The PDK used here is ASAP7 with modified .lib files: the timing, capacitance and power values were changed, while the .lef, .gds and wire RC files are unchanged. All results below are for the modified .lib, and differ from what the original PDK gives.

===== config.mk =====
export PLATFORM = asap7
export DESIGN_NAME = imem_loader_flat
export DESIGN_NICKNAME = d
export VERILOG_FILES = /design/src/rtl/cpu_pkg.sv /design/src/rtl/imem_loader_if.sv /design/src/rtl/imem_loader.sv /design/src/flat_wrapper.sv
export SDC_FILE = /design/constraint.sdc
export NUM_CORES = 1
export LEC_CHECK = 0
export BC_NLDM_LIB_FILES = /design/modified/asap7sc7p5t_AO_RVT_FF_nldm_211120.lib /design/modified/asap7sc7p5t_INVBUF_RVT_FF_nldm_220122.lib /design/modified/asap7sc7p5t_OA_RVT_FF_nldm_211120.lib /design/modified/asap7sc7p5t_SIMPLE_RVT_FF_nldm_211120.lib /design/modified/asap7sc7p5t_SEQ_RVT_FF_nldm_220123.lib
export BUFFER_PORTS_ARGS = -buffer_cell BUFx4_ASAP7_75t_R
export CAP_MARGIN = 20
export CORE_UTILIZATION = 30
export CORNER = BC
export CTS_CLUSTER_SIZE = 28
export DETAILED_ROUTE_END_ITERATION = 7
export GPL_TIMING_DRIVEN = 0
export PLACE_DENSITY = 0.6
export SKIP_CTS_REPAIR_TIMING = 1
export SKIP_LAST_GASP = 1
export SLEW_MARGIN = 20
export SYNTH_ARGS = -nofsm -noshare
export SYNTH_HDL_FRONTEND = slang
export SYNTH_SLANG_ARGS = --single-unit

===== constraint.sdc =====
# times in ps, capacitances in fF
create_clock -name clk -period 270 [get_ports clk]
set_input_delay 27 -clock clk [delete_from_list [all_inputs] [get_ports clk]]
set_output_delay 27 -clock clk [all_outputs]
set_load 2 [all_outputs]

===== src/rtl/cpu_pkg.sv =====
// -----------------------------------------------------------------------------
// cpu_pkg
// Shared definitions for the boot-time instruction-memory loader.
//   IMEM_DEPTH     : number of 16-bit words in the instruction memory
//   WORD_W/BYTE_W  : instruction word and stream byte widths
//   loader_state_t : loader FSM states, in frame order
// -----------------------------------------------------------------------------
package cpu_pkg;

   localparam int IMEM_DEPTH = 16;
   localparam int WORD_W     = 16;
   localparam int BYTE_W     = 8;

   typedef enum logic [2:0] {
      ST_IDLE,
      ST_CNT_HI,
      ST_CNT_LO,
      ST_DAT_HI,
      ST_DAT_LO,
      ST_CSUM,
      ST_DONE,
      ST_ERR
   } loader_state_t;

endpackage : cpu_pkg


===== src/rtl/imem_loader_if.sv =====
// -----------------------------------------------------------------------------
// imem_loader_if
// Bundles the loader's control, byte-stream, memory-write and status signals.
//   start                   : one-cycle load request
//   rx_data/rx_valid/rx_ready : byte stream handshake (transfer on valid&&ready)
//   wr_en/wr_addr/wr_data   : instruction-memory write port
//   cpu_hold/done/error     : core release and load status
//   word_count              : count taken from the latest frame header
// Modports:
//   master : the side that supplies the image and observes the results
//   slave  : the loader itself
// -----------------------------------------------------------------------------
interface imem_loader_if;
   import cpu_pkg::*;

   logic                start;
   logic [BYTE_W-1:0]   rx_data;
   logic                rx_valid;
   logic                rx_ready;
   logic                wr_en;
   logic [WORD_W-1:0]   wr_addr;
   logic [WORD_W-1:0]   wr_data;
   logic                cpu_hold;
   logic                done;
   logic                error;
   logic [WORD_W-1:0]   word_count;

   modport master (
      output start, rx_data, rx_valid,
      input  rx_ready, wr_en, wr_addr, wr_data, cpu_hold, done, error, word_count
   );

   modport slave (
      input  start, rx_data, rx_valid,
      output rx_ready, wr_en, wr_addr, wr_data, cpu_hold, done, error, word_count
   );

endinterface : imem_loader_if


===== src/rtl/imem_loader.sv =====
// -----------------------------------------------------------------------------
// imem_loader
// Fills the CPU instruction memory from a framed byte stream and releases the
// core once a complete image with a matching checksum has arrived.
// Frame: CNT_HI, CNT_LO, N x (W_HI, W_LO), CSUM, where CSUM is the 8-bit sum
// of the 2N word bytes.
// Ports:
//   clk   : system clock, rising edge
//   rst_n : asynchronous active-low reset
//   bus   : imem_loader_if.slave (stream in, memory write port and status out)
// -----------------------------------------------------------------------------
module imem_loader
   import cpu_pkg::*;
#(
   parameter int DEPTH = IMEM_DEPTH
) (
   input logic           clk,
   input logic           rst_n,
   imem_loader_if.slave  bus
);

   localparam int IDX_W = (DEPTH > 1) ? $clog2(DEPTH) : 1;

   loader_state_t        state_q, state_d;
   logic [IDX_W-1:0]     idx_q, idx_d;
   logic [BYTE_W-1:0]    sum_q, sum_d;
   logic [BYTE_W-1:0]    hiByte_q, hiByte_d;
   logic [WORD_W-1:0]    wordCount_q, wordCount_d;
   logic                 wrEn_q, wrEn_d;
   logic [WORD_W-1:0]    wrAddr_q, wrAddr_d;
   logic [WORD_W-1:0]    wrData_q, wrData_d;

   logic                 rxReady;
   logic                 accept;
   logic [WORD_W-1:0]    cntFull;
   logic                 cntLegal;
   logic [WORD_W-1:0]    idxExt;
   logic                 lastWord;

   // The stream is only open while a frame is being parsed; every status
   // output is a pure function of the state so reset values fall out directly.
   always_comb begin
      rxReady = (state_q == ST_CNT_HI) || (state_q == ST_CNT_LO) ||
                (state_q == ST_DAT_HI) || (state_q == ST_DAT_LO) ||
                (state_q == ST_CSUM);
   end

   assign accept          = bus.rx_valid && rxReady;
   assign bus.rx_ready    = rxReady;
   assign bus.done        = (state_q == ST_DONE);
   assign bus.error       = (state_q == ST_ERR);
   assign bus.cpu_hold    = (state_q != ST_DONE);
   assign bus.wr_en       = wrEn_q;
   assign bus.wr_addr     = wrAddr_q;
   assign bus.wr_data     = wrData_q;
   assign bus.word_count  = wordCount_q;

   // The high count byte is parked in hiByte_q while waiting for the low byte,
   // so one register serves both the header and the word assembler.
   assign cntFull  = {hiByte_q, bus.rx_data};
   assign cntLegal = (cntFull != '0) && (32'(cntFull) <= 32'(DEPTH));
   assign idxExt   = {{(WORD_W-IDX_W){1'b0}}, idx_q};
   assign lastWord = (idxExt == (wordCount_q - 16'd1));

   // State and datapath registers; reset drops any pending write strobe.
   always_ff @(posedge clk or negedge rst_n) begin
      if (!rst_n) begin
         state_q     <= ST_IDLE;
         idx_q       <= '0;
         sum_q       <= '0;
         hiByte_q    <= '0;
         wordCount_q <= '0;
         wrEn_q      <= 1'b0;
         wrAddr_q    <= '0;
         wrData_q    <= '0;
      end else begin
         state_q     <= state_d;
         idx_q       <= idx_d;
         sum_q       <= sum_d;
         hiByte_q    <= hiByte_d;
         wordCount_q <= wordCount_d;
         wrEn_q      <= wrEn_d;
         wrAddr_q    <= wrAddr_d;
         wrData_q    <= wrData_d;
      end
   end

   // Frame parser: one byte per accepted cycle, waiting indefinitely for
   // rx_valid. Restarting from DONE/ERR also clears the index and sum so a
   // second image starts from address 0 with a fresh checksum.
   always_comb begin
      state_d     = state_q;
      idx_d       = idx_q;
      sum_d       = sum_q;
      hiByte_d    = hiByte_q;
      wordCount_d = wordCount_q;
      wrEn_d      = 1'b0;
      wrAddr_d    = wrAddr_q;
      wrData_d    = wrData_q;

      unique case (state_q)
         ST_IDLE, ST_DONE, ST_ERR: begin
            if (bus.start) begin
               state_d = ST_CNT_HI;
               idx_d   = '0;
               sum_d   = '0;
            end
         end

         ST_CNT_HI: begin
            if (accept) begin
               hiByte_d = bus.rx_data;
               state_d  = ST_CNT_LO;
            end
         end

         ST_CNT_LO: begin
            if (accept) begin
               wordCount_d = cntFull;
               state_d     = cntLegal ? ST_DAT_HI : ST_ERR;
            end
         end

         ST_DAT_HI: begin
            if (accept) begin
               hiByte_d = bus.rx_data;
               sum_d    = sum_q + bus.rx_data;
               state_d  = ST_DAT_LO;
            end
         end

         ST_DAT_LO: begin
            if (accept) begin
               sum_d    = sum_q + bus.rx_data;
               wrEn_d   = 1'b1;
               wrAddr_d = idxExt;
               wrData_d = {hiByte_q, bus.rx_data};
               if (lastWord) begin
                  state_d = ST_CSUM;
               end else begin
                  idx_d   = idx_q + IDX_W'(1);
                  state_d = ST_DAT_HI;
               end
            end
         end

         ST_CSUM: begin
            if (accept) begin
               state_d = (bus.rx_data == sum_q) ? ST_DONE : ST_ERR;
            end
         end

         default: begin
            state_d = ST_IDLE;
         end
      endcase
   end

endmodule : imem_loader

===== src/flat_wrapper.sv =====
// flat-port wrapper written by rule: the top's interface ports become plain ports
module imem_loader_flat import cpu_pkg::*;
#(
   parameter int DEPTH = IMEM_DEPTH
)
  (clk, rst_n, bus_start, bus_rx_data, bus_rx_valid, bus_rx_ready, bus_wr_en, bus_wr_addr, bus_wr_data, bus_cpu_hold, bus_done, bus_error, bus_word_count);
  imem_loader_if bus_i ();
  input logic clk;
  input logic rst_n;
  input wire logic [$bits(bus_i.start)-1:0] bus_start;
  input wire logic [$bits(bus_i.rx_data)-1:0] bus_rx_data;
  input wire logic [$bits(bus_i.rx_valid)-1:0] bus_rx_valid;
  output wire logic [$bits(bus_i.rx_ready)-1:0] bus_rx_ready;
  output wire logic [$bits(bus_i.wr_en)-1:0] bus_wr_en;
  output wire logic [$bits(bus_i.wr_addr)-1:0] bus_wr_addr;
  output wire logic [$bits(bus_i.wr_data)-1:0] bus_wr_data;
  output wire logic [$bits(bus_i.cpu_hold)-1:0] bus_cpu_hold;
  output wire logic [$bits(bus_i.done)-1:0] bus_done;
  output wire logic [$bits(bus_i.error)-1:0] bus_error;
  output wire logic [$bits(bus_i.word_count)-1:0] bus_word_count;
  assign bus_i.start = bus_start;
  assign bus_i.rx_data = bus_rx_data;
  assign bus_i.rx_valid = bus_rx_valid;
  assign bus_rx_ready = bus_i.rx_ready;
  assign bus_wr_en = bus_i.wr_en;
  assign bus_wr_addr = bus_i.wr_addr;
  assign bus_wr_data = bus_i.wr_data;
  assign bus_cpu_hold = bus_i.cpu_hold;
  assign bus_done = bus_i.done;
  assign bus_error = bus_i.error;
  assign bus_word_count = bus_i.word_count;
  imem_loader #(.DEPTH(DEPTH)) u_core (.clk(clk), .rst_n(rst_n), .bus(bus_i));
endmodule

===== asap7_excerpts/config.mk =====
# Some lines of asap7/config.mk
# The design's config.mk overrides what is set with ?=.
export DONT_USE_CELLS          = *x1p*_ASAP7* *xp*_ASAP7*
export DONT_USE_CELLS          += SDF* ICG*
export PLACE_DENSITY ?= 0.60
export MIN_ROUTING_LAYER       ?= M2
export MIN_CLK_ROUTING_LAYER   ?= M4
export MAX_ROUTING_LAYER       ?= M7

===== asap7_excerpts/tech.lef =====
# Some lines of asap7/lef/asap7_tech_1x_201209.lef
LAYER M2
  TYPE ROUTING ;
  DIRECTION HORIZONTAL ;
  WIDTH 0.018 ;
  PITCH 0.045 0.036 ;
END M2
LAYER M3
  TYPE ROUTING ;
  DIRECTION VERTICAL ;
  PITCH 0.036 ;
  WIDTH 0.018 ;
END M3
LAYER M4
  TYPE ROUTING ;
  DIRECTION HORIZONTAL ;
  PITCH 0.048 ;
  WIDTH 0.024 ;
END M4
LAYER M5
  TYPE ROUTING ;
  DIRECTION VERTICAL ;
  PITCH 0.048 ;
  WIDTH 0.024 ;
END M5
LAYER M6
  TYPE ROUTING ;
  DIRECTION HORIZONTAL ;
  PITCH 0.064 ;
  WIDTH 0.032 ;
END M6
LAYER M7
  TYPE ROUTING ;
  DIRECTION VERTICAL ;
  PITCH 0.064 ;
  WIDTH 0.032 ;
  TYPE ROUTING ;
  DIRECTION VERTICAL ;
END M7
# Some lines of asap7/lef/asap7sc7p5t_28_R_1x_220121a.lef
SITE asap7sc7p5t
  CLASS CORE ;
  SIZE 0.054 BY 0.270 ;
END asap7sc7p5t

===== asap7_excerpts/setRC.tcl =====
# Some lines of asap7/setRC.tcl
# Resistance in kohm and capacitance in fF, per um of wire. Final timing uses extracted values instead.
set_layer_rc -layer M2 -resistance 4.62311E-02 -capacitance 1.84542E-01
set_layer_rc -layer M3 -resistance 3.63251E-02 -capacitance 1.53955E-01
set_layer_rc -layer M4 -resistance 2.03083E-02 -capacitance 1.89434E-01
set_layer_rc -layer M5 -resistance 1.93005E-02 -capacitance 1.71593E-01
set_layer_rc -layer M6 -resistance 1.18619E-02 -capacitance 1.76146E-01
set_layer_rc -layer M7 -resistance 1.25311E-02 -capacitance 1.47030E-01
set_wire_rc -signal -resistance 3.23151E-02 -capacitance 1.73323E-01
set_wire_rc -clock -resistance 5.13971E-02 -capacitance 1.44549E-01

===== asap7_excerpts/modified/cells.lib =====
/* modified .lib (not the original values) */
/* Excerpt of the modified library that the flow read. It holds, for a selection of cell families,
   the type with the most total area after synthesis of the first run. It also covers part of the
   worst setup path after synthesis of the first run. Delay tables are given for some arcs of that
   path, cut to the rows and columns near its slews and loads. Where several tables fit an arc's
   edges, the slowest sets its delay; tables that set no delay on this path are left out. Further
   tables are examples, with their first few index points only. Units and nominal conditions, the
   same in each file, are given once. Other cells, attributes and tables are omitted. */
/* /design/modified/asap7sc7p5t_AO_RVT_FF_nldm_211120.lib (modified) */
library (asap7sc7p5t_AO_RVT_FF_nldm_211120) {
  delay_model : table_lookup;
  capacitive_load_unit (1,ff);
  leakage_power_unit : "1pW";
  time_unit : "1ps";
  voltage_unit : "1V";
  nom_voltage : 0.77;
  lu_table_template (delay_template_7x7_x1) {
    variable_1 : input_net_transition;
    variable_2 : total_output_net_capacitance;
  }
  power_lut_template (power_template_7x7_x1) {
    variable_1 : input_transition_time;
    variable_2 : total_output_net_capacitance;
  }
  cell (AO21x1_ASAP7_75t_R) {
    area : 0.08748;
    leakage_power () {
      value : 56.5904;
    }
    pin (Y) {
      direction : output;
      function : "(A1 * A2) + (B)";
      timing () {
        related_pin : "B";
        timing_sense : positive_unate;
        timing_type : combinational;
        when : "(!A1 * A2)";
        cell_rise (delay_template_7x7_x1) {
          index_1 ("5, 10, 20");
          index_2 ("0.72, 1.44");
          values ( \
            "7.2401, 8.73439", \
            "8.28226, 9.75688", \
            "9.76731, 11.2724" \
          );
        }
      }
      internal_power () {
        related_pin : "B";
        when : "(!A1 * !A2)";
        rise_power (power_template_7x7_x1) {
          index_1 ("5, 10, 20");
          index_2 ("0.72, 1.44, 2.88");
          values ( \
            "0.0834572, 0.0873834, 0.0907883", \
            "0.0794499, 0.0826807, 0.0862049", \
            "0.0771036, 0.0800322, 0.083754" \
          );
        }
      }
    }
    pin (A1) {
      direction : input;
      capacitance : 0.545607;
      rise_capacitance : 0.545607;
      fall_capacitance : 0.538205;
    }
    pin (A2) {
      direction : input;
      capacitance : 0.558072;
      rise_capacitance : 0.558072;
      fall_capacitance : 0.557921;
    }
    pin (B) {
      direction : input;
      capacitance : 0.558327;
      rise_capacitance : 0.5516;
      fall_capacitance : 0.558327;
    }
  }
}
/* /design/modified/asap7sc7p5t_INVBUF_RVT_FF_nldm_220122.lib (modified) */
library (asap7sc7p5t_INVBUF_RVT_FF_nldm_211120) {
  lu_table_template (delay_template_7x7_x1) {
    variable_1 : input_net_transition;
    variable_2 : total_output_net_capacitance;
  }
  power_lut_template (power_template_7x7_x1) {
    variable_1 : input_transition_time;
    variable_2 : total_output_net_capacitance;
  }
  cell (BUFx2_ASAP7_75t_R) {
    area : 0.0729;
    leakage_power () {
      value : 65.2339;
    }
    pin (Y) {
      direction : output;
      function : "A";
      timing () {
        related_pin : "A";
        timing_sense : positive_unate;
        timing_type : combinational;
        cell_rise (delay_template_7x7_x1) {
          index_1 ("5, 10, 20");
          index_2 ("1.44, 2.88");
          values ( \
            "9.75308, 11.5108", \
            "10.925, 12.6782", \
            "13.0019, 14.7442" \
          );
        }
      }
    }
    pin (A) {
      direction : input;
      capacitance : 0.657828;
      rise_capacitance : 0.657828;
      fall_capacitance : 0.657445;
    }
  }
  cell (INVx1_ASAP7_75t_R) {
    area : 0.04374;
    leakage_power () {
      value : 31.9639;
    }
    pin (Y) {
      direction : output;
      function : "!A";
      timing () {
        related_pin : "A";
        timing_sense : negative_unate;
        timing_type : combinational;
        cell_fall (delay_template_7x7_x1) {
          index_1 ("10, 20, 40");
          index_2 ("0.72, 1.44, 2.88");
          values ( \
            "6.61968, 8.88912, 12.7341", \
            "8.33437, 11.3794, 16.082", \
            "10.4731, 14.5787, 20.9376" \
          );
        }
      }
      internal_power () {
        related_pin : "A";
        rise_power (power_template_7x7_x1) {
          index_1 ("5, 10, 20");
          index_2 ("0.72, 1.44, 2.88");
          values ( \
            "0.168603, 0.173646, 0.177783", \
            "0.162336, 0.165371, 0.168442", \
            "0.164525, 0.165711, 0.1667" \
          );
        }
      }
    }
    pin (A) {
      direction : input;
      capacitance : 0.813622;
      rise_capacitance : 0.813577;
      fall_capacitance : 0.813622;
    }
  }
}
/* /design/modified/asap7sc7p5t_OA_RVT_FF_nldm_211120.lib (modified) */
library (asap7sc7p5t_OA_RVT_FF_nldm_211120) {
  lu_table_template (delay_template_7x7_x1) {
    variable_1 : input_net_transition;
    variable_2 : total_output_net_capacitance;
  }
  cell (OA21x2_ASAP7_75t_R) {
    area : 0.10206;
    leakage_power () {
      value : 98.2662;
    }
    pin (Y) {
      direction : output;
      function : "(A1 * B) + (A2 * B)";
      timing () {
        related_pin : "A1";
        timing_sense : positive_unate;
        timing_type : combinational;
        cell_rise (delay_template_7x7_x1) {
          index_1 ("5, 10, 20");
          index_2 ("1.44, 2.88");
          values ( \
            "9.94146, 11.55", \
            "10.8704, 12.4793", \
            "12.6514, 14.2437" \
          );
        }
      }
    }
    pin (A1) {
      direction : input;
      capacitance : 0.772946;
      rise_capacitance : 0.76265;
      fall_capacitance : 0.772946;
    }
    pin (A2) {
      direction : input;
      capacitance : 0.810612;
      rise_capacitance : 0.810612;
      fall_capacitance : 0.810526;
    }
    pin (B) {
      direction : input;
      capacitance : 0.795401;
      rise_capacitance : 0.795401;
      fall_capacitance : 0.786565;
    }
  }
}
/* /design/modified/asap7sc7p5t_SIMPLE_RVT_FF_nldm_211120.lib (modified) */
library (asap7sc7p5t_SIMPLE_RVT_FF_nldm_250407) {
  lu_table_template (delay_template_7x7) {
    variable_1 : input_net_transition;
    variable_2 : total_output_net_capacitance;
  }
  cell (AND2x2_ASAP7_75t_R) {
    area : 0.08748;
    cell_leakage_power : 96.8729;
    leakage_power () {
      value : 96.8729;
    }
    pin (Y) {
      direction : output;
      function : "(A * B)";
      timing () {
        related_pin : "A";
        timing_sense : positive_unate;
        timing_type : combinational;
        cell_fall (delay_template_7x7) {
          index_1 ("5, 10, 20");
          index_2 ("1.44, 2.88");
          values ( \
            "8.72545, 10.0566", \
            "9.72898, 11.0602", \
            "11.6913, 13.0231" \
          );
        }
      }
    }
    pin (A) {
      direction : input;
      capacitance : 0.542906;
      rise_capacitance : 0.542906;
      fall_capacitance : 0.532067;
    }
    pin (B) {
      direction : input;
      capacitance : 0.553931;
      rise_capacitance : 0.553093;
      fall_capacitance : 0.553931;
    }
  }
  cell (FAx1_ASAP7_75t_R) {
    area : 0.20412;
    cell_leakage_power : 157.064;
    leakage_power () {
      value : 157.064;
    }
    pin (CON) {
      direction : output;
      function : "(!A * !B) + (!A * !CI) + (!B * !CI)";
    }
    pin (SN) {
      direction : output;
      function : "(A * B * !CI) + (A * !B * CI) + (!A * B * CI) + (!A * !B * !CI)";
    }
    pin (A) {
      direction : input;
      capacitance : 1.77765;
      rise_capacitance : 1.77765;
      fall_capacitance : 1.77602;
    }
    pin (B) {
      direction : input;
      capacitance : 1.95052;
      rise_capacitance : 1.94768;
      fall_capacitance : 1.95052;
    }
    pin (CI) {
      direction : input;
      capacitance : 1.43662;
      rise_capacitance : 1.43466;
      fall_capacitance : 1.43662;
    }
  }
  cell (MAJx2_ASAP7_75t_R) {
    area : 0.13122;
    pin (Y) {
      direction : output;
      function : "(A * B) + (A * C) + (B * C)";
      timing () {
        related_pin : "C";
        timing_sense : positive_unate;
        timing_type : combinational;
        when : "(!A * B)";
        cell_fall (delay_template_7x7) {
          index_1 ("5, 10, 20");
          index_2 ("1.44, 2.88");
          values ( \
            "14.0247, 15.8571", \
            "14.9995, 16.8304", \
            "16.7581, 18.585" \
          );
        }
      }
    }
    pin (A) {
      direction : input;
      capacitance : 0.574277;
      rise_capacitance : 0.574277;
      fall_capacitance : 0.574011;
    }
    pin (B) {
      direction : input;
      capacitance : 1.08811;
      rise_capacitance : 1.0785;
      fall_capacitance : 1.08811;
    }
    pin (C) {
      direction : input;
      capacitance : 0.937042;
      rise_capacitance : 0.934824;
      fall_capacitance : 0.937042;
    }
  }
  cell (NAND2x1_ASAP7_75t_R) {
    area : 0.08748;
    cell_leakage_power : 48.9253;
    leakage_power () {
      value : 48.9253;
    }
    pin (Y) {
      direction : output;
      function : "(!A) + (!B)";
      timing () {
        related_pin : "A";
        timing_sense : negative_unate;
        timing_type : combinational;
        cell_rise (delay_template_7x7) {
          index_1 ("5, 10");
          index_2 ("0.72, 1.44, 2.88");
          values ( \
            "7.28964, 9.17177, 12.8303", \
            "8.83034, 10.7237, 14.4072" \
          );
        }
      }
    }
    pin (A) {
      direction : input;
      capacitance : 1.04661;
      rise_capacitance : 1.04661;
      fall_capacitance : 1.01395;
    }
    pin (B) {
      direction : input;
      capacitance : 1.04813;
      rise_capacitance : 1.04657;
      fall_capacitance : 1.04813;
    }
  }
  cell (NOR2x1_ASAP7_75t_R) {
    area : 0.08748;
    cell_leakage_power : 37.6158;
    leakage_power () {
      value : 37.6158;
    }
    pin (Y) {
      direction : output;
      function : "(!A * !B)";
      timing () {
        related_pin : "A";
        timing_sense : negative_unate;
        timing_type : combinational;
        cell_rise (delay_template_7x7) {
          index_1 ("5, 10, 20");
          index_2 ("0.72, 1.44, 2.88");
          values ( \
            "4.11866, 5.26536, 7.50816", \
            "4.85846, 6.04176, 8.29578", \
            "5.81156, 7.22238, 9.72696" \
          );
        }
      }
    }
    pin (A) {
      direction : input;
      capacitance : 1.20928;
      rise_capacitance : 1.16855;
      fall_capacitance : 1.20928;
    }
    pin (B) {
      direction : input;
      capacitance : 1.22565;
      rise_capacitance : 1.22565;
      fall_capacitance : 1.22348;
    }
  }
  cell (OR3x1_ASAP7_75t_R) {
    area : 0.08748;
    cell_leakage_power : 46.5963;
    leakage_power () {
      value : 46.5963;
    }
    pin (Y) {
      direction : output;
      function : "(A) + (B) + (C)";
      timing () {
        related_pin : "A";
        timing_sense : positive_unate;
        timing_type : combinational;
        cell_rise (delay_template_7x7) {
          index_1 ("5, 10");
          index_2 ("0.72, 1.44, 2.88");
          values ( \
            "6.59045, 7.96363, 10.5374", \
            "7.51885, 8.89376, 11.4725" \
          );
        }
      }
    }
    pin (A) {
      direction : input;
      capacitance : 0.549104;
      rise_capacitance : 0.549104;
      fall_capacitance : 0.548072;
    }
    pin (B) {
      direction : input;
      capacitance : 0.515077;
      rise_capacitance : 0.505226;
      fall_capacitance : 0.515077;
    }
    pin (C) {
      direction : input;
      capacitance : 0.542865;
      rise_capacitance : 0.531857;
      fall_capacitance : 0.542865;
    }
  }
  cell (TIEHIx1_ASAP7_75t_R) {
    area : 0.04374;
    cell_leakage_power : 0.639986;
    leakage_power () {
      value : 0.639986;
    }
    pin (H) {
      direction : output;
      function : "1";
    }
  }
  cell (XNOR2x2_ASAP7_75t_R) {
    area : 0.16038;
    cell_leakage_power : 89.5317;
    leakage_power () {
      value : 89.5317;
    }
    pin (Y) {
      direction : output;
      function : "(A * B) + (!A * !B)";
      timing () {
        related_pin : "B";
        timing_sense : non_unate;
        timing_type : combinational;
        cell_rise (delay_template_7x7) {
          index_1 ("5, 10");
          index_2 ("1.44, 2.88, 5.76");
          values ( \
            "15.8187, 17.5917, 20.7601", \
            "16.9634, 18.731, 21.9032" \
          );
        }
      }
    }
    pin (A) {
      direction : input;
      capacitance : 1.32033;
      rise_capacitance : 1.31251;
      fall_capacitance : 1.32033;
    }
    pin (B) {
      direction : input;
      capacitance : 1.23749;
      rise_capacitance : 1.23749;
      fall_capacitance : 1.12022;
    }
  }
}
/* /design/modified/asap7sc7p5t_SEQ_RVT_FF_nldm_220123.lib (modified) */
library (asap7sc7p5t_SEQ_RVT_FF_nldm_220123) {
  lu_table_template (delay_template_7x7) {
    variable_1 : input_net_transition;
    variable_2 : total_output_net_capacitance;
  }
  power_lut_template (passive_power_template_7x1) {
    variable_1 : input_transition_time;
  }
  cell (DFFASRHQNx1_ASAP7_75t_R) {
    area : 0.37908;
    leakage_power () {
      value : 202.111;
    }
    pin (QN) {
      direction : output;
      function : "IQN";
      timing () {
        related_pin : "CLK";
        timing_sense : non_unate;
        timing_type : rising_edge;
        cell_rise (delay_template_7x7) {
          index_1 ("5, 10, 20");
          index_2 ("0.72, 1.44, 2.88");
          values ( \
            "33.9884, 37.2377, 42.601", \
            "35.3823, 38.6409, 44.0067", \
            "37.8735, 41.1325, 46.4978" \
          );
        }
      }
    }
    pin (CLK) {
      direction : input;
      capacitance : 0.508184;
      rise_capacitance : 0.508184;
      fall_capacitance : 0.507988;
      internal_power () {
        when : "(!D * !RESETN * !SETN * !QN)";
        rise_power (passive_power_template_7x1) {
          index_1 ("5, 10, 20");
          values ( \
            "0.257565, 0.253838, 0.250228" \
          );
        }
      }
    }
    pin (D) {
      direction : input;
      capacitance : 0.629663;
      rise_capacitance : 0.629663;
      fall_capacitance : 0.626716;
    }
    pin (RESETN) {
      direction : input;
      capacitance : 0.810938;
      rise_capacitance : 0.810938;
      fall_capacitance : 0.808306;
    }
    pin (SETN) {
      direction : input;
      capacitance : 1.1761;
      rise_capacitance : 1.17373;
      fall_capacitance : 1.1761;
    }
    ff (IQN,IQNN) {
      clear : "!SETN";
      clocked_on : "CLK";
      next_state : "!D";
      preset : "!RESETN";
    }
  }
}

(results with the modified .lib)
Word-level counts from Yosys, hierarchy flattened
Index checks and enable logic that the tools add are counted.
{"block": "classes", "n_addsub": 3, "magnitude_cmp": 1, "eq_ne": 18, "mux": 19, "reduce_logical": 19}
{"op": "3-bit two-way mux", "count": 8}
{"op": "3-bit one-hot mux with 6 select lines", "count": 1}
{"op": "4-bit by 16-bit equality test with 1-bit output", "count": 1}
{"op": "16-bit by 5-bit less-or-equal comparator with 1-bit output, second input constant", "count": 1}
{"op": "8-bit two-way mux", "count": 2}
{"op": "8-bit one-hot mux with 2 select lines", "count": 1}
{"op": "16-bit nonzero test", "count": 1}
{"op": "16-bit by 1-bit subtractor with 16-bit output, second input constant", "count": 1}
{"op": "3-bit equality test, second input constant", "count": 4}
{"op": "4-bit two-way mux", "count": 3}
{"op": "2-bit by 1-bit != test with 1-bit output, second input constant", "count": 6}
{"op": "8-bit adder", "count": 1}
{"op": "8-bit equality test", "count": 1}
{"op": "4-bit one-hot mux with 2 select lines", "count": 1}
{"op": "3-bit by 2-bit equality test with 1-bit output, second input constant", "count": 2}
{"op": "2-bit AND reduction", "count": 3}
{"op": "6-bit AND reduction", "count": 1}
{"op": "4-bit by 1-bit adder with 4-bit output, second input constant", "count": 1}
{"op": "1-bit logical OR", "count": 4}
{"op": "2-bit != test, second input constant", "count": 2}
{"op": "4-bit AND reduction", "count": 1}
{"op": "2-bit nonzero test", "count": 2}
{"op": "2-bit OR reduction", "count": 2}
{"op": "3-bit by 1-bit equality test with 1-bit output, second input constant", "count": 1}
{"op": "other kinds (6)", "count": 9}
{"block": "word_totals", "register_bits": 60, "inputBits": 12, "out_inout_bits": 53, "wordCells": 68}

Longest topological paths before layout
Gate-level depths: netlist of the first run.
{"block": "depth", "ltp_word": 8, "mapped_depth": 12, "ltp_nobuf": 12}

Least setup slack after synthesis of the first run
OpenSTA, ideal clock, no wires.
{"block": "synth_path", "path_type": "register to register", "from": "reg u_core.sum_q[0]", "to": "reg u_core.sum_q[7]", "t_arrival_ps": 189.3, "required_time_ps": 256.6, "setup_slack_ps": 67.4, "stages_incl_launch_ff": 13, "n_path_buf": 0, "period_less_slack_ps": 202.6, "path_cell_list": "DFFASRHQNx1 > INVx1 > AND2x2 > MAJx2 > MAJx2 > FAx1 > INVx1 > FAx1 > MAJx2 > MAJx2 > XNOR2x2 > AND4x1 > AO21x1"}
{"block": "synth_between", "elab_chain_len": 3}
{"item": "start, declared", "line": "imem_loader.sv:26", "text": "logic [BYTE_W-1:0] sum_q, sum_d;"}
{"item": "start signal, assigned", "line": "imem_loader.sv:79", "text": "sum_q <= sum_d;"}
{"item": "8-bit adder", "line": "imem_loader.sv:127, imem_loader.sv:134"}
{"item": "8-bit two-way mux", "line": "imem_loader.sv:125, imem_loader.sv:133"}
{"item": "8-bit one-hot mux with 2 select lines", "line": "imem_loader.sv:101", "text": "unique case (state_q)"}
Every way passes these cells. The select of a mux whose other input is x is not followed.
A chain may end at the register's enable or synchronous reset.

Worst setup path after layout of the first run
Same ends and word-level chain as after synthesis.

Cells and area after synthesis of the first run, for the excerpt's cell types
{"cell": "DFFASRHQNx1", "count": 60, "total_area_um2": 22.745}
{"cell": "AO21x1", "count": 42, "total_area_um2": 3.674}
{"cell": "INVx1", "count": 55, "total_area_um2": 2.406}
{"cell": "OA21x2", "count": 20, "total_area_um2": 2.041}
{"cell": "NAND2x1", "count": 22, "total_area_um2": 1.925}
{"cell": "NOR2x1", "count": 20, "total_area_um2": 1.750}
{"cell": "XNOR2x2", "count": 10, "total_area_um2": 1.604}
{"cell": "BUFx2", "count": 21, "total_area_um2": 1.531}
{"cell": "AND2x2", "count": 17, "total_area_um2": 1.487}
{"cell": "FAx1", "count": 4, "total_area_um2": 0.816}
{"cell": "OR3x1", "count": 7, "total_area_um2": 0.612}
{"cell": "MAJx2", "count": 4, "total_area_um2": 0.525}
{"cell": "TIEHIx1", "count": 1, "total_area_um2": 0.044}
{"cell": "types not in the excerpt (25)", "count": 78, "total_area_um2": 9.229}
{"cell": "total", "count": 361, "total_area_um2": 50.388}

Slew, load and delay along the worst setup path after synthesis of the first run
OpenSTA, ideal clock, no wires.
{"block": "synth_path_start", "path_type": "register to register", "launch_clock_arrival_ps": 0.0}
{"cell": "DFFASRHQNx1", "arc": "CLK->QN", "edges": "rise->rise", "in_slew_ps": 0.0, "output_load_fF": 2.76, "arc_delay_ps": 40.7}
{"cell": "INVx1", "arc": "A->Y", "edges": "rise->fall", "in_slew_ps": 24.5, "output_load_fF": 1.07, "arc_delay_ps": 10.4}
{"cell": "AND2x2", "arc": "A->Y", "edges": "fall->fall", "in_slew_ps": 12.5, "output_load_fF": 1.75, "arc_delay_ps": 10.5}
{"cell": "MAJx2", "arc": "C->Y", "edges": "fall->fall", "in_slew_ps": 4.8, "output_load_fF": 0.94, "arc_delay_ps": 13.3}
{"cell": "MAJx2", "arc": "C->Y", "edges": "fall->fall", "in_slew_ps": 5.5, "output_load_fF": 1.44, "arc_delay_ps": 14.1}
{"cell": "FAx1", "arc": "CI->CON", "edges": "fall->rise", "in_slew_ps": 6.4, "output_load_fF": 0.81, "arc_delay_ps": 10.3}
{"cell": "INVx1", "arc": "A->Y", "edges": "rise->fall", "in_slew_ps": 19.2, "output_load_fF": 1.44, "arc_delay_ps": 11.2}
{"cell": "FAx1", "arc": "CI->CON", "edges": "fall->rise", "in_slew_ps": 13.3, "output_load_fF": 1.75, "arc_delay_ps": 15.5}
{"cell": "MAJx2", "arc": "C->Y", "edges": "rise->rise", "in_slew_ps": 25.9, "output_load_fF": 0.93, "arc_delay_ps": 14.5}
{"cell": "MAJx2", "arc": "C->Y", "edges": "rise->rise", "in_slew_ps": 5.9, "output_load_fF": 1.24, "arc_delay_ps": 12.2}
{"cell": "XNOR2x2", "arc": "B->Y", "edges": "rise->rise", "in_slew_ps": 6.4, "output_load_fF": 1.95, "arc_delay_ps": 16.8}
{"cell": "AND4x1", "arc": "D->Y", "edges": "rise->rise", "in_slew_ps": 8.1, "output_load_fF": 0.55, "arc_delay_ps": 12.5}
{"cell": "AO21x1", "arc": "B->Y", "edges": "rise->rise", "in_slew_ps": 5.7, "output_load_fF": 0.63, "arc_delay_ps": 7.2}
{"block": "synth_path_end", "t_arrival_ps": 189.3, "required_time_ps": 256.6, "setup_slack_ps": 67.4}

(results with the modified .lib)
==> impl_metrics.json, run 1 <==
{
  "crit_path_end_kind": "register",
  "path_buf_inv": 2,
  "total_power_mw": 1.979,
  "h-tree-depth": 3,
  "slew_headroom_pct": 69.02,
  "hold_viol_final": 1,
  "peakVddDrop_mv": 4.604,
  "synth.distinct_cells": 38,
  "drv_slew": 0,
  "hold_class": "in2async",
  "cts_tree": "built",
  "die_h_um": 14.96,
  "dp_cells": 576,
  "path_cells": "INVx1 > AND2x2 > MAJx2 > MAJx2 > FAx1 > INVx1 > FAx1 > MAJx2 > MAJx2 > XNOR2x2 > AND4x1 > AO21x1",
  "final_cell_area_sq_um": 63.32,
  "rsz0062_at_grt": "no",
  "status": "complete, but fails checks",
  "max_stage_delay_ps": 45,
  "holdWs_ps": -0.6830,
  "required_ps": 295,
  "yosysTopAreaCellShare_pct": 45.14,
  "dieArea_sq_um": 223.8,
  "area_delta_synth_final_pct": 25.67,
  "instances_no_fill": 591,
  "initial_core_util_pct": 30.77,
  "clk-insertion-delay-late_ps": 36,
  "setup-violations-final": 0,
  "ys_seq_area_share_pct": 45.14,
  "antenna_left": 0,
  "ys.flop_type": "DFFASRHQNx1",
  "wl_per_cell_um": 1.799,
  "antenna_cells": 0,
  "ys_seq_elements": 60,
  "synthTopCellsByCount": "60 x DFFASRHQNx1, 55 x INVx1, 42 x AO21x1",
  "first_iter_violations": 77,
  "grt_pass1_vias": 3434,
  "violations": "negative hold slack",
  "gp_congestion": 0.5470,
  "core-area_sq_um": 163.8,
  "clk_pin_slew_ps": 11,
  "cts.sinks": 60,
  "routed_wl_um": 1063,
  "arrival_ps": 236,
  "yosysMostFrequentCell": "DFFASRHQNx1",
  "viasPerCell": 6.022,
  "nFillCells": 813,
  "crit_path_top_delay_cell": "DFFASRHQNx1",
  "grt_pass1_wl_um": 1711,
  "post-place-ws_ps": 59.76,
  "clockRootBuffer": "BUFx4",
  "p_leak_nw": 27.28,
  "rows": 47,
  "die_w_um": 14.96,
  "max_cap_viol_count": 0,
  "io_pins": 65,
  "drcViolationCount": 0,
  "drive_gt1_share_pct": 33.40,
  "clock_path_buffers": 2,
  "max_freq_ghz": 4.739,
  "numCtsBuffers": 9,
  "synth_top_area_cell": "DFFASRHQNx1",
  "dr.pass1.iters": 2,
  "finalCritPeriodShare_pct": 78.16,
  "skew_ps": 2.443,
  "tightest_slew_ps": 99.13,
  "setup_tns_ps": 0,
  "crit_type": "reg2reg",
  "grt.overflow.total": 0,
  "syn_inst": 361,
  "dpl_cell_area_sq_um": 61.40,
  "numPortBuffers": 51,
  "synthTopCellsByArea": "DFFASRHQNx1 45%, AO21x1 7.3%, INVx1 4.8%",
  "synthArstFlopShare_pct": 100.0,
  "grtUsageTotal_pct": 6.028,
  "power_density_nw_per_um2": 31260,
  "nNetsFinal": 509,
  "grt_max_degree": 61,
  "setup_ws_ps": 58.97,
  "critPathLaunchType": "register",
  "critical-path-top-delay-family": "adder cells",
  "vias": 3559,
  "cpMostUsedCell": "MAJx2",
  "yosysWarnings": 1,
  "hpwl_um": 813.7,
  "cp_max_fo": 3,
  "period_needed_ps": 211.0,
  "avgSynthCellArea_sq_um": 0.1396,
  "netlist_area_sq_um": 50.39
}
[kinds of logic after synthesis]
family | share of synthesized area (%)
compound gates | 16.58
xor+xnor | 5.816
fa+ha+maj | 2.662
buf+inv | 9.954
flops | 45.14
other cells | 0.1736
simple gates | 19.68
[layer usage]
layer	GRT usage, %	up-vias	routed length [um]
M1	-	1328	-
M2	13.31	1962	413
M3	12.14	223	530
M4	2.097	46	86
M5	1.872	0	33
M6	0	0	0
M7	0	-	0
[flip-flops by register name, indices dropped and copies added, names as in the netlist]
signal                 count
u_core.bus.word_count     16
u_core.bus.wr_addr         4
u_core.state_q             3
u_core.hiByte_q            8
u_core.bus.wr_data        16
u_core.idx_q               4
u_core.sum_q               8
u_core.bus.wr_en           1
[report_power, final]
| part | internal, mW | total (mW) | switching, mW |
|---|---|---|---|
| Combinational | 0.548 | 1.08 | 0.528 |
| Sequential | 0.435 | 0.611 | 0.176 |
| Clock | 0.171 | 0.292 | 0.120 |
[cell usage in the layout (no fill, tap or decap), types with 6 or more instances in the layout]
master	count
TIELOx1	12
AOI21x1	6
AND3x1	8
OA21x2	20
BUFx2	22
AO21x1	42
BUFx4	60
TIEHIx1	60
AND4x1	11
OR3x1	7
XNOR2x2	10
INVx1	55
NAND2x1	22
DFFASRHQNx1	60
AND2x2	17
OAI21x1	10
NOR2x1	20
[area by class of cell]
cell class	count	area (sq um)	share of cell area, %
Tap cell	94	2.741	4.329
Multi-Input combinational cell	211	22.54	35.60
Buffer	28	2.260	3.569
Tie cell	72	3.149	4.974
Sequential cell	60	22.74	35.92
Timing Repair Buffer	51	5.205	8.220
Inverter	60	2.756	4.352
Clock buffer	15	1.925	3.039
[path summary, 6_finish.rpt]
path | from | slack (ps) | cells after the start | end
setup / recovery | u_core.sum_q[0] | 59 | 12 | u_core.sum_q[7]
hold / removal | rst_n | -0.7 | 1 | u_core.sum_q[2]
setup reg to reg | u_core.sum_q[0] | 59 | 12 | u_core.sum_q[7]
hold reg to reg | u_core.bus.wr_addr[2] | 34 | 1 | u_core.bus.wr_addr[2]
max in group asynchronous | rst_n | 242 | 1 | u_core.bus.word_count[3]
min in group clk | bus_rx_data[6] | 6 | 2 | u_core.bus.word_count[6]
[per-stage QoR]
stage,hold slack (ps),utilization (%)
finish,-0.6830,38.66
global route,3.104,38.66
CTS,2.505,38.66
detailed placement,33.81,37.49
global placement,33.85,37.49
floorplan,11.45,-
(Power assumes the default switching activity.)
==> run 2, diff against run 1 <==
Clock period 270 ps to 220 ps, I/O delays scaled along.
(results with the modified .lib)
==> run 2 against run 1 <==
Net effect: the flow now finishes without violations; non-clock buffer count is 3 higher; clock power up 23%; final area is 0.37% higher; register-to-register slack lost 49 ps; core utilization increased by 0.14 points; maximum frequency up 0.69%; highest routed layer unchanged.
==> impl_metrics.json, run 2 (same netlist as run 1, synthesis figures left out) <==
{
  "final_cell_area_sq_um": 63.55,
  "numPortBuffers": 51,
  "power_density_nw_per_um2": 38310,
  "reg2reg_depth": 12,
  "rr_endpoint": "u_core.sum_q[7]",
  "grt_pass1_wl_um": 1711,
  "drv_slew": 0,
  "clock_power_share_pct": 14.7,
  "die_w_um": 14.96,
  "drcViolationCount": 0,
  "peakVddDrop_mv": 5.670,
  "status": "complete, no violations",
  "core-area_sq_um": 163.8,
  "power.internal_mw": 1.420,
  "initial_core_util_pct": 30.77,
  "slew_headroom_pct": 68.11,
  "viasPerCell": 6.024,
  "numCtsBuffers": 9,
  "worst-r2r-setup-slack_ps": 10,
  "period_needed_ps": 209.6,
  "final_cell_mix": "60 x BUFx4, 60 x DFFASRHQNx1, 60 x TIEHIx1",
  "clk-insertion-delay-late_ps": 36,
  "clockRootBuffer": "BUFx4",
  "post-route-util_pct": 38.81,
  "r2r_start": "u_core.sum_q[0]",
  "gp_congestion": 0.5470,
  "arrival_ps": 234,
  "clk_pin_slew_ps": 11,
  "setup.worst_path.start": "u_core.sum_q[0]",
  "skew_ps": 2.526,
  "antenna_left": 0,
  "grt_max_degree": 61,
  "nNetsFinal": 512,
  "p_seq_share_pct": 30.8,
  "rsz0062_at_grt": "no",
  "grtUsageTotal_pct": 6.028,
  "cts_tree": "built",
  "wl_per_cell_um": 1.800,
  "vias": 3578,
  "die_h_um": 14.96,
  "cts.sinks": 60,
  "crit_path_top_delay_cell": "DFFASRHQNx1",
  "h-tree-depth": 3,
  "first_iter_violations": 84,
  "dr.pass1.iters": 2,
  "dieArea_sq_um": 223.8,
  "setup_tns_ps": 0,
  "rows": 47,
  "switching_power_mw": 1.014,
  "path_cells": "INVx1 > AND2x2 > MAJx2 > MAJx2 > FAx1 > INVx1 > FAx1 > MAJx2 > MAJx2 > XNOR2x2 > AND4x1 > AO21x1",
  "clock_path_buffers": 2,
  "drive_gt1_share_pct": 33.80,
  "antenna_cells": 0,
  "required_ps": 245,
  "tightest_slew_ps": 102.1,
  "cpMostUsedCell": "MAJx2",
  "hpwl_um": 813.7,
  "nFillCells": 813,
  "crit_type": "reg2reg",
  "switching_share_pct": 41.66,
  "hold_class": "in2async",
  "post-place-ws_ps": 9.762,
  "combinationalPowerShare_pct": 54.5,
  "area_delta_synth_final_pct": 26.13,
  "max_cap_viol_count": 0,
  "hold_viol_final": 0,
  "grt_pass1_vias": 3434,
  "max_freq_ghz": 4.771,
  "setup_ws_ps": 10.42,
  "io_pins": 65,
  "crit_path_end_kind": "register",
  "grt.overflow.total": 0,
  "routed_wl_um": 1069,
  "setup-violations-final": 0,
  "max_stage_delay_ps": 44,
  "p_leak_nw": 27.41,
  "finalCritPeriodShare_pct": 95.26,
  "dpl_cell_area_sq_um": 61.40,
  "cp_max_fo": 3,
  "critPathLaunchType": "register"
}
[run 2: cell types whose count changed in the layout (fill, tap and decap cells not counted), sizes merged]
cell	previous run	this run
BUF	94	97
[run 2: worst max-delay path by stage]
stage | cells after the start | to | slack [ps]
2_1_floorplan | 12 | u_core.sum_q[7] | 17
3_3_place_gp | 12 | u_core.sum_q[7] | 11
3_5_place_dp | 12 | u_core.sum_q[7] | 10
4_1_cts | 12 | u_core.sum_q[7] | 8
5_1_grt | 12 | u_core.sum_q[7] | 1
6_report | 12 | u_core.sum_q[7] | 10
[run 2: cell type report]
class	instances	area, sq um	area share (%)
plain buffers	28	2.260	3.556
clock buffers	15	1.925	3.028
inverters	60	2.756	4.336
multi-input cells	211	22.54	35.47
flip-flops and latches	60	22.74	35.79
well taps	94	2.741	4.313
tie cells	72	3.149	4.955
repair buffers	54	5.438	8.557
[run 2: routing by layer]
layer / GRT usage (%) / up-vias / wire length [um]
M6: 0 / 0 / 0
M3: 12.14 / 208 / 533
M2: 13.31 / 1990 / 418
M1: - / 1334 / -
M5: 1.872 / 0 / 33
M4: 2.097 / 46 / 84
M7: 0 / - / 0
[run 2: metrics by stage]
step                      power, mW  hold slack [ps]  cells
final                         2.435            2.670    594
after floorplan               1.706            6.449    431
after global placement        2.074            33.85    576
after global routing          2.537           0.6503    594
after detailed placement      2.086            33.81    576
after CTS                     2.448           -2.495    591
[run 2: worst max-delay path: cells and delay by family, from the launching register on]
family / cells / cell delay [ps]
flip-flops: 1 / 44
AND/OR/NAND/NOR: 2 / 24
XOR/XNOR: 1 / 17
buffers and inverters: 2 / 23
adder cells (fa/ha/maj): 6 / 83
AO/OA/AOI/OAI: 1 / 7
[run 2: power by group through the flow]
stage / clock network, mW / registers, mW / logic, mW
2_1_floorplan: 0 / 0.723 / 0.983
3_3_place_gp: 0 / 0.755 / 1.32
3_5_place_dp: 0 / 0.758 / 1.33
4_1_cts: 0.364 / 0.752 / 1.33
5_1_grt: 0.379 / 0.764 / 1.39
6_report: 0.358 / 0.750 / 1.33
==> run 3, diff against run 2 <==
Settings changed: BUFFER_PORTS_ARGS -buffer_cell BUFx4_ASAP7_75t_R to not set, DONT_BUFFER_PORTS set to 1, PLACE_DENSITY 0.6 to 0.56.
(results with the modified .lib)
==> run 3 against run 2 <==
Net effect: sequential power about the same; clock power down 4%; core utilization decreased by 2.3 points; final cell count down 4.5%; first-iteration DRC count decreased by 48%; final area decreased by 5.8%; combinational power is 15% lower; wire length increased by 5.7%.
==> impl_metrics.json, run 3 (same netlist as run 1, synthesis figures left out) <==
{
  "die_h_um": 14.96,
  "finalCritPeriodShare_pct": 94.79,
  "wl_per_cell_um": 1.993,
  "nFillCells": 838,
  "slew_headroom_pct": 47.57,
  "viasPerCell": 6.122,
  "max_cap_viol_count": 0,
  "crit_path_end_kind": "register",
  "period_needed_ps": 208.5,
  "final_cell_mix": "60 x DFFASRHQNx1, 60 x TIEHIx1, 55 x INVx1",
  "rsz0062_at_grt": "no",
  "status": "complete, no violations",
  "gp_congestion": 0.5411,
  "clockRootBuffer": "BUFx4",
  "hpwl_um": 812.2,
  "vias": 3471,
  "critPathLaunchType": "register",
  "hold_viol_final": 0,
  "antenna_left": 0,
  "cts.sinks": 60,
  "grt.overflow.total": 0,
  "antenna_cells": 0,
  "clk_pin_slew_ps": 13,
  "multi_input_area_sq_um": 22.54,
  "first_iter_violations": 44,
  "setup_tns_ps": 0,
  "dieArea_sq_um": 223.8,
  "critical-path-top-delay-family": "adder cells",
  "p_leak_nw": 24.98,
  "grt_pass1_vias": 3091,
  "required_ps": 243,
  "cts_tree": "built",
  "nNetsFinal": 484,
  "dpl_cell_area_sq_um": 56.19,
  "path_buf_inv": 3,
  "clock_path_buffers": 2,
  "grt_pass1_wl_um": 1688,
  "h-tree-depth": 3,
  "path_cells": "INVx1 > MAJx2 > MAJx2 > FAx1 > INVx1 > FAx1 > INVx1 > FAx1 > XNOR2x2 > AND3x1 > AO21x1",
  "drcViolationCount": 0,
  "drv_slew": 0,
  "arrival_ps": 232,
  "numPortBuffers": 0,
  "power_density_nw_per_um2": 37150,
  "cp_max_fo": 3,
  "routed_wl_um": 1130,
  "m4_length_um": 105,
  "tightest_slew_ps": 167.8,
  "hold_class": "in2reg",
  "m3_length_um": 534,
  "dr.pass1.iters": 4,
  "wl_m2_um": 448,
  "area_delta_synth_final_pct": 18.78,
  "final_cell_area_sq_um": 59.85,
  "drive_gt1_share_pct": 30.02,
  "initial_core_util_pct": 30.77,
  "register_area_sq_um": 22.74,
  "die_w_um": 14.96,
  "setup-violations-final": 0,
  "crit_path_top_delay_cell": "DFFASRHQNx1",
  "peakVddDrop_mv": 5.370,
  "grt_max_degree": 61,
  "core-area_sq_um": 163.8,
  "grtUsageTotal_pct": 6.027,
  "rows": 47,
  "max_freq_ghz": 4.795,
  "max_stage_delay_ps": 49,
  "numCtsBuffers": 9,
  "clk-insertion-delay-late_ps": 37,
  "crit_type": "reg2reg",
  "io_pins": 65,
  "skew_ps": 3.093
}
## run 3: cell types whose count changed in the layout (fill, tap and decap cells not counted)
cell | before | now
BUFx2 | 24 | 46
INVx3 | 0 | 5
BUFx12 | 1 | 2
BUFx8 | 4 | 0
BUFx4 | 60 | 9
## run 3: power by group
| group | switching, mW | total (mW) | internal (mW) |
|---|---|---|---|
| Clock | 0.174 | 0.342 | 0.168 |
| Combinational | 0.627 | 1.13 | 0.506 |
| Sequential | 0.215 | 0.748 | 0.533 |
| Total | 1.02 | 2.22 | 1.21 |
## run 3: path summary, 6_finish.rpt
kind / from / to / slack [ps] / cells past startpoint
worst min-delay path: bus_rx_data[0] / u_core.bus.word_count[0] / 2 / 2
min in group asynchronous: rst_n / u_core.sum_q[2] / 13 / 1
worst max register to register: u_core.sum_q[1] / u_core.sum_q[6] / 11 / 11
worst min register to register: u_core.bus.wr_addr[1] / u_core.bus.wr_addr[1] / 34 / 1
worst max-delay path: u_core.sum_q[1] / u_core.sum_q[6] / 11 / 11
max in group asynchronous: rst_n / u_core.bus.word_count[11] / 170 / 1
## run 3: metrics by stage
step | power (mW) | util, % | cells | worst slack (ps) | hold WS [ps]
after floorplan | 1.706 | - | 431 | 17.36 | 6.449
after global placement | 1.825 | 34.31 | 525 | 10.91 | 13.97
after detailed placement | 1.837 | 34.31 | 525 | 10.23 | 13.93
after CTS | 2.180 | 35.38 | 541 | 7.995 | -29.67
after global routing | 2.319 | 36.54 | 567 | 3.902 | 0.7843
final | 2.224 | 36.54 | 567 | 11.46 | 1.860
## run 3: cell type report
class	instances	area share, %
flip-flops and latches	60	38.00
multi-input cells	211	37.66
tie cells	72	5.262
inverters	60	4.604
well taps	94	4.580
plain buffers	28	3.776
repair buffers	26	3.191
clock buffers	11	2.314
clock inverters	5	0.6090
## run 3: per-layer routing
metal,GRT usage (%),share of wire (%)
M7,0,0
M6,0,0
M5,1.981,3.7
M4,2.726,9.3
M3,11.53,47
M2,13.37,40
